## src/rtl/sync_fifo_flags.sv

```systemverilog
// rtl/sync_fifo_flags.sv - single-clock FIFO with occupancy, threshold flags, sticky errors and optional FWFT read
module sync_fifo_flags #(
    parameter int DATA_WIDTH    = 8,
    parameter int DEPTH         = 16,
    parameter int PTR_WIDTH     = 4,
    parameter int AFULL_THRESH  = 12,
    parameter int AEMPTY_THRESH = 2,
    parameter int FWFT          = 0
) (
    input  logic                  clk,
    input  logic                  rst_n,
    input  logic                  w_en,
    input  logic [DATA_WIDTH-1:0] data_in,
    input  logic                  r_en,
    input  logic                  clr_err,
    output logic [DATA_WIDTH-1:0] data_out,
    output logic                  full,
    output logic                  empty,
    output logic                  almost_full,
    output logic                  almost_empty,
    output logic [PTR_WIDTH:0]    count,
    output logic                  overflow,
    output logic                  underflow
);

    localparam logic [PTR_WIDTH:0] AF_T = (PTR_WIDTH+1)'(AFULL_THRESH);
    localparam logic [PTR_WIDTH:0] AE_T = (PTR_WIDTH+1)'(AEMPTY_THRESH);

    logic [DATA_WIDTH-1:0] mem [DEPTH];
    logic [PTR_WIDTH:0]    wptr_q, wptr_d;
    logic [PTR_WIDTH:0]    rptr_q, rptr_d;
    logic                  ovf_q, ovf_d;
    logic                  unf_q, unf_d;
    logic                  wr_acc, rd_acc;

    // Flags come only from registered pointers, never from the request inputs.
    assign count        = wptr_q - rptr_q;
    assign empty        = (wptr_q == rptr_q);
    assign full         = (wptr_q[PTR_WIDTH] != rptr_q[PTR_WIDTH]) &&
                          (wptr_q[PTR_WIDTH-1:0] == rptr_q[PTR_WIDTH-1:0]);
    assign almost_full  = (count >= AF_T);
    assign almost_empty = (count <= AE_T);
    assign overflow     = ovf_q;
    assign underflow    = unf_q;

    assign wr_acc = w_en && !full;
    assign rd_acc = r_en && !empty;

    always_comb begin
        wptr_d = wptr_q + {{PTR_WIDTH{1'b0}}, wr_acc};
        rptr_d = rptr_q + {{PTR_WIDTH{1'b0}}, rd_acc};
        ovf_d  = clr_err ? 1'b0 : ovf_q;
        unf_d  = clr_err ? 1'b0 : unf_q;
        // A new error in the same cycle as clr_err must survive the clear.
        if (w_en && full) begin
            ovf_d = 1'b1;
        end
        if (r_en && empty) begin
            unf_d = 1'b1;
        end
    end

    always_ff @(posedge clk or negedge rst_n) begin
        if (!rst_n) begin
            wptr_q <= '0;
            rptr_q <= '0;
            ovf_q  <= 1'b0;
            unf_q  <= 1'b0;
        end else begin
            wptr_q <= wptr_d;
            rptr_q <= rptr_d;
            ovf_q  <= ovf_d;
            unf_q  <= unf_d;
        end
    end

    always_ff @(posedge clk) begin
        if (wr_acc) begin
            mem[wptr_q[PTR_WIDTH-1:0]] <= data_in;
        end
    end

    generate
        if (FWFT != 0) begin : g_fwft
            assign data_out = empty ? '0 : mem[rptr_q[PTR_WIDTH-1:0]];
        end else begin : g_std
            logic [DATA_WIDTH-1:0] dout_q;

            always_ff @(posedge clk or negedge rst_n) begin
                if (!rst_n) begin
                    dout_q <= '0;
                end else if (rd_acc) begin
                    dout_q <= mem[rptr_q[PTR_WIDTH-1:0]];
                end
            end

            assign data_out = dout_q;
        end
    endgenerate

endmodule

```

## config.mk

```make
export PLATFORM = ihp-sg13g2
export DESIGN_NAME = sync_fifo_flags
export DESIGN_NICKNAME = d
export VERILOG_FILES = /design/src/rtl/sync_fifo_flags.sv
export SDC_FILE = /design/constraint.sdc
export NUM_CORES = 1
export LEC_CHECK = 0
export ABC_CLOCK_PERIOD_IN_PS = 1700
export BUFFER_PORTS_ARGS = -buffer_cell sg13g2_buf_4
export CELL_PAD_IN_SITES_DETAIL_PLACEMENT = 0
export CELL_PAD_IN_SITES_GLOBAL_PLACEMENT = 1
export CORE_ASPECT_RATIO = 0.9
export CORE_MARGIN = 20
export CORE_UTILIZATION = 52
export DETAILED_ROUTE_END_ITERATION = 10
export PLACE_DENSITY_LB_ADDON = 0.2
export SLEW_MARGIN = 20
export SYNTH_ARGS = -nofsm -noshare
export SYNTH_HDL_FRONTEND = slang
export SYNTH_SLANG_ARGS = --single-unit
```

## constraint.sdc

```tcl
create_clock -name clk -period 1.7 [get_ports clk]
set_clock_uncertainty 0.2 [all_clocks]
set_input_delay 0.085 -clock clk [delete_from_list [all_inputs] [get_ports clk]]
set_output_delay 0.085 -clock clk [all_outputs]
set_load 0.01 [all_outputs]
```

==> results of run 1 <==
-- Yosys cell counts, types with 5 or more instances --
master    number
xnor2_1       14
a21oi_1       16
nor2_1        12
buf_1         28
o21ai_1        5
nor2b_1        7
and3_1         5
nand3_1        7
mux4_1        32
a21o_1        11
inv_1         10
mux2_1       128
buf_8          9
nand4_1        5
nand2_1        8
buf_2         18
dfrbpq_1     148
a22oi_1       18
nand2b_1       7
xor2_1         6
-- logic make-up (layout without fill, tap and decap cells) --
kind of cell	after synthesis	after routing	share of synthesized area (%)
simple gates	60	60	4.209
mux	160	160	27.57
compound gates	54	54	4.542
buf+inv	65	204	4.929
flops	148	148	56.44
xor+xnor	20	20	2.260
other cells	1	128	0.05649
-- routing by layer --
layer / wire length (µm) / GRT usage [%] / vias to the layer above
Metal5: 24 / 0 / -
Metal4: 433 / 0.06847 / 7
Metal3: 10430 / 13.24 / 81
Metal2: 11970 / 18.84 / 2111
Metal1: - / - / 2388
-- what timing repair did --
item                                    CTS  global route
setup buffers                             5            12
pin swaps                                 2             7
endpoints found under the setup margin    4            66
hold buffers                             13             0
gates resized for setup                  21             9
endpoints found under the hold margin   104             0
-- power by group through the flow --
stage | registers, mW | clock network, mW | logic [mW]
2_1_floorplan | 7.40 | 0 | 3.41
3_3_place_gp | 7.58 | 0 | 4.50
3_5_place_dp | 7.65 | 0 | 4.57
4_1_cts | 7.63 | 4.05 | 4.80
5_1_grt | 7.74 | 4.22 | 5.26
6_report | 7.63 | 4.03 | 4.90
-- cell type report --
cell class                 instances  area (µm²)
clock buffer                      49        1504
clock inverter                    12       65.32
fill                             980        7376
inverter                          10       54.43
multi-input combinational        294        4986
sequential                       148        7258
tie                              128       929.0
timing repair buffer             133        1546
-- through the flow --
step / area, µm² / hold WS (ns) / util (%) / TNS (ns) / worst slack, ns
final: 16340 / 0.09706 / 68.90 / -0.01403 / -0.01403
after global routing: 16340 / 0.07536 / 68.90 / -0.2982 / -0.1082
after CTS: 16210 / 0.06430 / 68.35 / -0.05679 / -0.03824
after detailed placement: 14290 / 0.07286 / 60.25 / 0 / 0.05012
after global placement: 14290 / 0.06941 / 60.25 / 0 / 0.05080
after floorplan: 13770 / -0.01799 / - / 0 / 0.1986
-- worst paths after layout --
path,endpoint,cells past startpoint
setup / recovery,almost_full,9
hold / removal,underflow,2
setup reg to reg,data_out[3],6
hold reg to reg,data_out[6],1
max in group asynchronous,data_out[0],3
min in group clk,mem[2][5],3
-- flip-flops by register name, indices dropped and copies added, names as in the netlist --
signal     flops
data_out       8
mem          128
overflow       1
rptr_q         5
underflow      1
wptr_q         5
-- worst max-delay path, stage by stage, from the launching register on --
cell	delay (ns)
dfrbpq_2	0.19
buf_8	0.07
nand2b_2	0.11
a21oi_2	0.10
buf_8	0.09
buf_1	0.08
o21ai_1	0.07
a221oi_1	0.14
a21o_1	0.13
buf_8	0.08
==> results.md, run 1 <==
* Outcome: complete, but fails checks
* Failing checks: fanout limit, setup timing
* Yosys warning count at 1
* Critical path origin: rptr_q[1]
* Core ar. at 23720 µm²
* Dpl hpwl at 16220 µm
* Core Rows at 38
* Critical path class: register to output port
* Pwr per Cell Area at 1014 nW/µm²
* Pwr Total at 16.56 mW
* Ant diodes at 0
* Finish-stage setup viols at 1
* Comb pwr share at 29.6%
* Max-fanout violation count at 1
* DRT iter0 DRCs at 243
* First-pass DRT Iterations at 4
* H-tree Lvls at 5
* Initial antenna violation count at 0
* Static leakage at 605.8 nW
* Tap Cells at 0
* Flop-to-flop setup slack at 0.08 ns
* CTS max path bufs at 3
* Routability cong. at 0.4974
* Minimum clock period at 1.714 ns
* Port Buffers at 31
* Routed vias/inst at 5.926
* Yosys reg bits at 148
* Pins Over Slew Limit at 0
* Slew margin rel. at 85.64%
* Biggest area consumer among synthesized cells: dfrbpq_1
* Skew-Pair Late Insertion Delay at 0.37 ns
* Clock share of power at 24.4%
* Worst slew pin tran at 0.3600 ns
* Fin cells at 774
* R2r startpoint: rptr_q[2]
* Max-cap violations at 0
* Final Hold Vio Count at 0
* CTS tree: done
* Commonest cells after routing, fill and taps aside: dfrbpq_1, mux2_1, tiehi
* Synth cell types at 26
* Synth top area cells: dfrbpq_1, mux2_1, mux4_1, buf_8, buf_1
* Post-synth top area share at 56.44%
* CTS clock-pin slew for the worst setup and hold paths at 0.02 ns
* DRC Markers at 0
* Initial Utilization at 54.17%
* Most common cell after layout, fill and taps aside: dfrbpq_1
* Gr ovfl total at 0
* Tcrit/Tclk final at 100.8%
* Total CTS buffers at 49
* First-pass GRT wire length at 34570 µm
* Max rail drop VDD at 9.424 mV
* Die area at 38900 µm²
* Worst setup margin at -0.01403 ns
* Die width at 205.7 µm
* Share of cells above drive strength 1 at 16.28%
* Total GRT Usage at 7.892%
* Area of the mapped netlist at 12850 µm²
* # IOs at 32
* Die Ht at 189.1 µm
* WL final at 22860 µm
* Syn_area_per_cell at 25.29 µm²
* Worst Path Required at 1.41 ns
* CTS root buf: buf_8
* TritonCTS sink count at 148
* Crit path capture type: output port
* DR vias at 4587
* Maximum clock frequency at 0.5834 GHz
* RSZ-0062 raised after global routing: yes
* Reg power frac at 46.0%
* Crit path arrival time at 1.43 ns
* Sequential fraction of the synthesis area at 56.44%
* Mapped Cells at 508
* Power Internal at 12.76 mW
* Worst hold-check path type: primary input to async pin
* Number of nets with antenna violations after routing at 0
* Crit-path max FO at 3
* Synth Flop Type: dfrbpq_1
* Largest net degree at the start of global routing at 17
* Switch share at 22.99%
* CP Launch Type: register
* Syn-to-layout area delta at 27.20%
* Nets at 777
* Cell Count Post-Placement at 683
* Net Sw Power at 3.808 mW
* Wire per inst at 29.53 µm
* Vias in the first global route at 4908
(Power assumes the default switching activity.)
==> run 2, diff against run 1 <==
--- a/config.mk
+++ b/config.mk
@@ -5,13 +5,13 @@
 export SDC_FILE = /design/constraint.sdc
 export NUM_CORES = 1
 export LEC_CHECK = 0
-export ABC_CLOCK_PERIOD_IN_PS = 1700
+export ABC_CLOCK_PERIOD_IN_PS = 2150
 export BUFFER_PORTS_ARGS = -buffer_cell sg13g2_buf_4
 export CELL_PAD_IN_SITES_DETAIL_PLACEMENT = 0
 export CELL_PAD_IN_SITES_GLOBAL_PLACEMENT = 1
 export CORE_ASPECT_RATIO = 0.9
 export CORE_MARGIN = 20
-export CORE_UTILIZATION = 52
+export CORE_UTILIZATION = 55
 export DETAILED_ROUTE_END_ITERATION = 10
 export PLACE_DENSITY_LB_ADDON = 0.2
 export SLEW_MARGIN = 20
==> constraint.sdc (replaced) <==
create_clock -name clk -period 2.15 [get_ports clk]
set_clock_uncertainty 0.2 [all_clocks]
set_input_delay 0.1075 -clock clk [delete_from_list [all_inputs] [get_ports clk]]
set_output_delay 0.1075 -clock clk [all_outputs]
set_load 0.01 [all_outputs]
==> run 2 against run 1 <==
Against the previous run: the flow finishes with violations (fanout limit); routed wire length decreased by 3.7%; via count decreased by 4.6%; cell count decreased by 4.8%; total power decreased by 23%; cell area decreased by 3.3%; non-clock buffer count decreased by 37; hold slack improved by 0.012 ns; critical path depth unchanged; clock-buffer cell count unchanged; die area decreased by 4.4%; sequential power decreased by 21%; highest routed layer is now Metal4.
==> results.md, run 2 (synthesis results as in run 1) <==
* Static leakage at 550.8 nW (-9.1%)
* Die width at 201.1 µm (-2.2%)
* CP Launch Type: register
* Fin Setup TNS at 0 ns (+0.01403 ns)
* Port Buffers at 31 (unchanged)
* First-pass DRT Iterations at 5 (+1)
* Max rail drop VDD at 6.253 mV (-34%)
* Worst hold-check path type: primary input to async pin
* # IOs at 32 (unchanged)
* Max reg flops at 128 (unchanged)
* CTS tree: done
* Fin cells at 737 (-4.8%)
* Total GRT Usage at 8.187% (+0.30 points)
* Buf/Inv on CP at 4 (unchanged)
* Worst Path Required at 1.84 ns (+0.43 ns)
* DRT iter0 DRCs at 175 (-28%)
* Place WS at 0.2082 ns (+0.1581 ns)
* First-pass GRT wire length at 34210 µm (-1.0%)
* Routed vias/inst at 5.939 (+0.21%)
* WL final at 22000 µm (-3.7%)
* Slew margin rel. at 65.29% (-20 points)
* Placed cell area at 14000 µm² (-2.0%)
* Number of nets with antenna violations after routing at 0 (unchanged)
* Die area at 37200 µm² (-4.4%)
* Critical path class: register to output port
* Largest stage delay, worst path at 0.19 ns (about the same)
* Pins Over Slew Limit at 0 (unchanged)
* Wire per inst at 29.85 µm (+1.1%)
* Crit-path slowest cell: dfrbpq_1
* Dpl hpwl at 15580 µm (-4.0%)
* Crit path arrival time at 1.68 ns (+0.25 ns)
* TritonCTS sink count at 148 (unchanged)
* Max-cap violations at 0 (unchanged)
* Tcrit/Tclk final at 92.51%
* Failing checks: fanout limit
* Pwr per Cell Area at 807.0 nW/µm² (-20%)
* Share of cells above drive strength 1 at 11.13% (-5.2 points)
* H-tree Lvls at 5 (unchanged)
* Routability cong. at 0.4816 (-3.2%)
* Final Hold Vio Count at 0 (unchanged)
* Most common cell after layout, fill and taps aside: dfrbpq_1
* Tap Cells at 0 (unchanged)
* Die Ht at 185.0 µm (-2.2%)
* Initial antenna violation count at 0 (unchanged)
* Syn-to-layout area delta at 23.02%
* Nets at 740 (-4.8%)
* Commonest cells after routing, fill and taps aside: dfrbpq_1, mux2_1, tiehi
* CTS clock-pin slew for the worst setup and hold paths at 0.03 ns (about the same)
* Crit-path leading delay family: buffers and inverters
* Fillers at 930 (-5.1%)
* Max-fanout violation count at 1 (unchanged)
* Finish-stage setup viols at 0 (-1)
* Worst setup margin at 0.1609 ns (+0.1750 ns)
* Gr ovfl total at 0 (unchanged)
* CTS max path bufs at 3 (unchanged)
* Outcome: complete, but fails checks
* Pwr Total at 12.75 mW (-23%)
* Cell breakdown of the critical path: buf_1 -> buf_1 -> nand2b_1 -> a21oi_2 -> buf_1 -> nand2_1 -> a221oi_1 -> a21o_1 -> buf_4
* Crit path capture type: output port
* Maximum clock frequency at 0.5028 GHz
* Total CTS buffers at 49 (unchanged)
* Ant diodes at 0 (unchanged)
* Hold slack final at 0.1094 ns (+0.01237 ns)
* DRC Markers at 0 (unchanged)
* Cell area after layout at 15810 µm² (-3.3%)
* Critical Path Most Common Cell: buf_1
* DR vias at 4377 (-4.6%)
* Core ar. at 22490 µm² (-5.2%)
* Cell Count Post-Placement at 661 (-3.2%)
* Core Rows at 37 (-2.6%)
* CTS root buf: buf_8
* Crit-path max FO at 8 (+5)
* Worst slew pin tran at 0.8703 ns (+0.5103 ns)
* Vias in the first global route at 4777 (-2.7%)
* Largest net degree at the start of global routing at 17 (unchanged)
* Initial Utilization at 57.13% (+3.0 points)
* Skew-Pair Late Insertion Delay at 0.37 ns (about the same)
* Final Util at 70.28% (+1.4 points)
* Minimum clock period at 1.989 ns
## run 2: cell count changes in the layout (fill, tap and decap cells not counted), moves of 4 or more
cell / delta
buf_4: -14
buf_2: -12
buf_8: -7
buf_1: -4
dfrbpq_1: +4
dfrbpq_2: -4
## run 2: final timing paths
kind                        startpoint          end  slack, ns  depth (start not counted)
min in group clk           data_out[6]  data_out[6]       0.11                          1
hold reg to reg            data_out[6]  data_out[6]       0.11                          1
setup reg to reg             rptr_q[2]    mem[3][0]       0.17                          5
hold / removal                   rst_n     overflow       0.11                          2
max in group asynchronous        rst_n  data_out[4]       1.07                          4
setup / recovery             wptr_q[1]  almost_full       0.16                          9
## run 2: per-layer routing
metal,wire length [µm],global-route usage (%)
Metal5,0,0
Metal4,315,0.1434
Metal3,9973,13.73
Metal2,11710,19.46
## run 2: layout make-up
cell class | instances | area, µm² | share of cell area (%)
Clock buffer | 49 | 1504 | 9.517
Clock inverter | 12 | 65.32 | 0.4133
Timing Repair Buffer | 96 | 1040 | 6.578
Inverter | 10 | 54.43 | 0.3444
Multi-Input combinational cell | 294 | 4962 | 31.40
Sequential cell | 148 | 7250 | 45.87
Tie cell | 128 | 929.0 | 5.878
## run 2: where the power goes
group,switching (mW),internal (mW)
Clock,0.962,2.22
Sequential,0.469,5.54
Combinational,1.48,2.09
## run 2: what timing repair did
item                                   4_1_cts  5_1_grt
hold buffers                                13        0
endpoints found under the hold margin       92        0
gates resized for setup                      0        1
setup endpoints to repair                    0        4
setup buffers                                0        2
==> run 3, diff against run 2 <==
--- a/config.mk
+++ b/config.mk
@@ -5,13 +5,15 @@
 export SDC_FILE = /design/constraint.sdc
 export NUM_CORES = 1
 export LEC_CHECK = 0
-export ABC_CLOCK_PERIOD_IN_PS = 2150
+export ABC_AREA = 1
+export ABC_CLOCK_PERIOD_IN_PS = 2200
 export BUFFER_PORTS_ARGS = -buffer_cell sg13g2_buf_4
 export CELL_PAD_IN_SITES_DETAIL_PLACEMENT = 0
 export CELL_PAD_IN_SITES_GLOBAL_PLACEMENT = 1
 export CORE_ASPECT_RATIO = 0.9
 export CORE_MARGIN = 20
-export CORE_UTILIZATION = 55
+export CORE_UTILIZATION = 49
+export CTS_BUF_LIST = sg13g2_buf_16
 export DETAILED_ROUTE_END_ITERATION = 10
 export PLACE_DENSITY_LB_ADDON = 0.2
 export SLEW_MARGIN = 20
==> constraint.sdc (replaced) <==
create_clock -name clk -period 2.2 [get_ports clk]
set_clock_uncertainty 0.2 [all_clocks]
set_input_delay 0.11 -clock clk [delete_from_list [all_inputs] [get_ports clk]]
set_output_delay 0.11 -clock clk [all_outputs]
set_load 0.01 [all_outputs]
==> run 3 against run 2 <==
Against the previous run: the flow still finishes with violations (fanout limit); sequential share of layout area is 3.4 points lower; sequential power is 3.8% lower; global-route usage grew 0.23 points; largest cell class unchanged.
==> results.md, run 3 <==
* Outcome: complete, but fails checks
* Failing checks: fanout limit
* Worst slew pin tran at 0.3731 ns (-0.4972 ns)
* Yosys warning count at 1 (unchanged)
* Largest net degree at the start of global routing at 17 (unchanged)
* Vias in the first global route at 6298 (+32%)
* Initial Utilization at 50.52% (-6.6 points)
* Post-CTS Setup Bufs at 0 (unchanged)
* Skew-Pair Late Insertion Delay at 0.29 ns (-0.08 ns)
* Top Layer Used: Metal4
* Finish-stage setup viols at 0 (unchanged)
* Fillers at 1304 (+40%)
* Max-fanout violation count at 1 (unchanged)
* CTS max path bufs at 3 (unchanged)
* Crit-path slowest cell: nand3_1
* CTS root buf: buf_16
* WL final at 26140 µm (+19%)
* Total CTS buffers at 49 (unchanged)
* CTS clock-pin slew for the worst setup and hold paths at 0.02 ns (about the same)
* First-pass GRT wire length at 40810 µm (+19%)
* Place WS at 0.3194 ns (+0.1111 ns)
* Ant diodes at 0 (unchanged)
* Max-cap violations at 0 (unchanged)
* Initial antenna violation count at 0 (unchanged)
* Synth top area cells: dfrbpq_1, o21ai_1, nand2_1, nand3_1, nand2b_1
* Port Buffers at 31 (unchanged)
* Cell breakdown of the critical path: xnor2_1 -> nand2_2 -> nor2_2 -> nand2_2 -> nand2_1 -> nor2_2 -> nand3_1 -> buf_1 -> o21ai_1
* Gr ovfl total at 0 (unchanged)
* H-tree Lvls at 5 (unchanged)
* Tap Cells at 0 (unchanged)
* Post-synth top area share at 54.93% (-1.5 points)
* Synth cell count leaders: o21ai_1, dfrbpq_1, nand2_1
* Minimum clock period at 1.864 ns
* Fin Setup TNS at 0 ns (unchanged)
* Syn_area_per_cell at 15.71 µm² (-38%)
* Min-Delay Path Depth at 4
* DR vias at 6238 (+43%)
* Tcrit/Tclk final at 84.73%
* Crit path arrival time at 1.81 ns (+0.13 ns)
* Final Util at 65.40% (-4.9 points)
* Max reg flops at 128 (unchanged)
* Pins Over Slew Limit at 0 (unchanged)
* Worst setup margin at 0.3359 ns (+0.1750 ns)
* Yosys reg bits at 148 (unchanged)
* Synth Flop Type: dfrbpq_1
* Count leader, synth: o21ai_1
* Total GRT Usage at 8.418% (+0.23 points)
* Post-CTS Resized at 0 (unchanged)
* DRT iter0 DRCs at 280 (+60%)
* CTS tree: done
* # IOs at 32 (unchanged)
* Wire per inst at 23.76 µm (-20%)
* CP Launch Type: register
* Max rail drop VDD at 39.91 mV (+540%)
* Area of the mapped netlist at 13200 µm² (+2.7%)
* DRC Markers at 0 (unchanged)
* Commonest cells after routing, fill and taps aside: o21ai_1, nand2_1, dfrbpq_1
* Core ar. at 26130 µm² (+16%)
* Number of nets with antenna violations after routing at 0 (unchanged)
* Crit-path max FO at 8 (unchanged)
* Slew margin rel. at 85.12% (+20 points)
* Mapped Cells at 840 (+65%)
* Worst Path Required at 2.15 ns (+0.31 ns)
* Routability cong. at 0.4684 (-2.7%)
* Routed vias/inst at 5.671 (-4.5%)
* Most common cell after layout, fill and taps aside: o21ai_1
* Synth cell types at 23 (-12%)
* Die width at 213.0 µm (+5.9%)
* Crit path capture type: register
* Metal4 wire len at 722 µm (+130%)
* First-pass DRT Iterations at 4 (-1)
* Wl on Metal2 at 13620 µm (+16%)
* Share of cells above drive strength 1 at 9.091% (-2.0 points)
* Final Hold Vio Count at 0 (unchanged)
* Biggest area consumer among synthesized cells: dfrbpq_1
* Dpl hpwl at 19730 µm (+27%)
* Die Ht at 195.7 µm (+5.8%)
* Sequential fraction of the synthesis area at 54.93% (-1.5 points)
* Static leakage at 691.5 nW (+26%)
* Metal3 WL at 11800 µm (+18%)
* Reg2reg path depth at 9 (+4)
* Syn-to-layout area delta at 29.44%
* Die area at 41690 µm² (+12%)
* Pwr per Cell Area at 798.2 nW/µm² (-1.1%)
* Nets at 1103 (+49%)
* TritonCTS sink count at 148 (unchanged)
* Largest stage delay, worst path at 0.37 ns (+0.18 ns)
* Critical path class: register to register
* RSZ-0062 raised after global routing: no
* Maximum clock frequency at 0.5365 GHz
* Core Rows at 40 (+8.1%)
* Worst hold-check path type: primary input to register
run 3: cell types whose count changed after synthesis, moves of 32 or more:
cell,previous run,this run
nand3_1,7,91
mux4_1,32,0
nand2b_1,7,56
nand2_1,8,148
mux2_1,128,0
inv_1,10,61
o21ai_1,5,167
run 3: what timing repair did:
action | in CTS | in global routing
endpoints found under the setup margin | 0 | 0
hold buffers | 12 | 0
endpoints found under the hold margin | 39 | 0
run 3: worst max-delay path: cells and delay by family, from the launching register on:
| kind | cells | cell delay, ns |
|---|---|---|
| buffers and inverters | 1 | 0.22 |
| and+or+nand+nor | 6 | 0.79 |
| xor gates and xnor gates | 1 | 0.15 |
| AOI/OAI and AO/OA | 1 | 0.12 |
| DFF | 1 | 0.25 |
run 3: power by group:
group | internal [mW] | switching, mW | total [mW]
Sequential | 5.33 | 0.455 | 5.78
Clock | 3.24 | 1.13 | 4.37
Combinational | 1.45 | 2.03 | 3.48
Total | 10.0 | 3.62 | 13.6
run 3: per-layer routing:
layer   GRT usage (%)  vias to the layer above
Metal2          20.27                     2848
Metal3          14.02                      126
Metal5              0                        -
Metal4        0.02109                        0
Metal1              -                     3264
run 3: path summary, 6_finish.rpt:
path                       startpoint          end  slack [ns]
min                        data_in[7]    mem[4][7]        0.06
max in group asynchronous       rst_n  data_out[2]        1.13
min reg2reg                mem[11][4]   mem[11][4]        0.08
max                         rptr_q[1]    mem[2][2]        0.34
min in group asynchronous       rst_n     overflow        0.19
max reg2reg                 rptr_q[1]    mem[2][2]        0.34
run 3: per-stage QoR:
stage / instance area (µm²) / cells / power [mW] / hold slack [ns]
2_1_floorplan: 14120 / 967 / 8.065 / -0.008973
3_3_place_gp: 14600 / 1027 / 9.141 / 0.07102
3_5_place_dp: 14600 / 1027 / 9.239 / 0.07302
4_1_cts: 17090 / 1100 / 13.67 / 0.04622
5_1_grt: 17090 / 1100 / 14.29 / 0.04812
6_report: 17090 / 1100 / 13.64 / 0.05933
run 3: area by class of cell:
cell class,count,area [µm²],area share (%)
clock buffer,49,2223,13.01
sequential,148,7250,42.43
clock inverter,12,65.32,0.3823
tie,128,929.0,5.437
timing repair buffer,135,1317,7.709
inverter,62,342.9,2.007
multi-input combinational,566,4959,29.02
run 3: kinds of logic after synthesis:
logic type	Yosys count	share of synthesized area [%]
compound gates	211	14.50
xor+xnor	16	1.759
buf+inv	125	7.450
flops	148	54.93
other cells	1	0.05498
simple gates	339	21.31
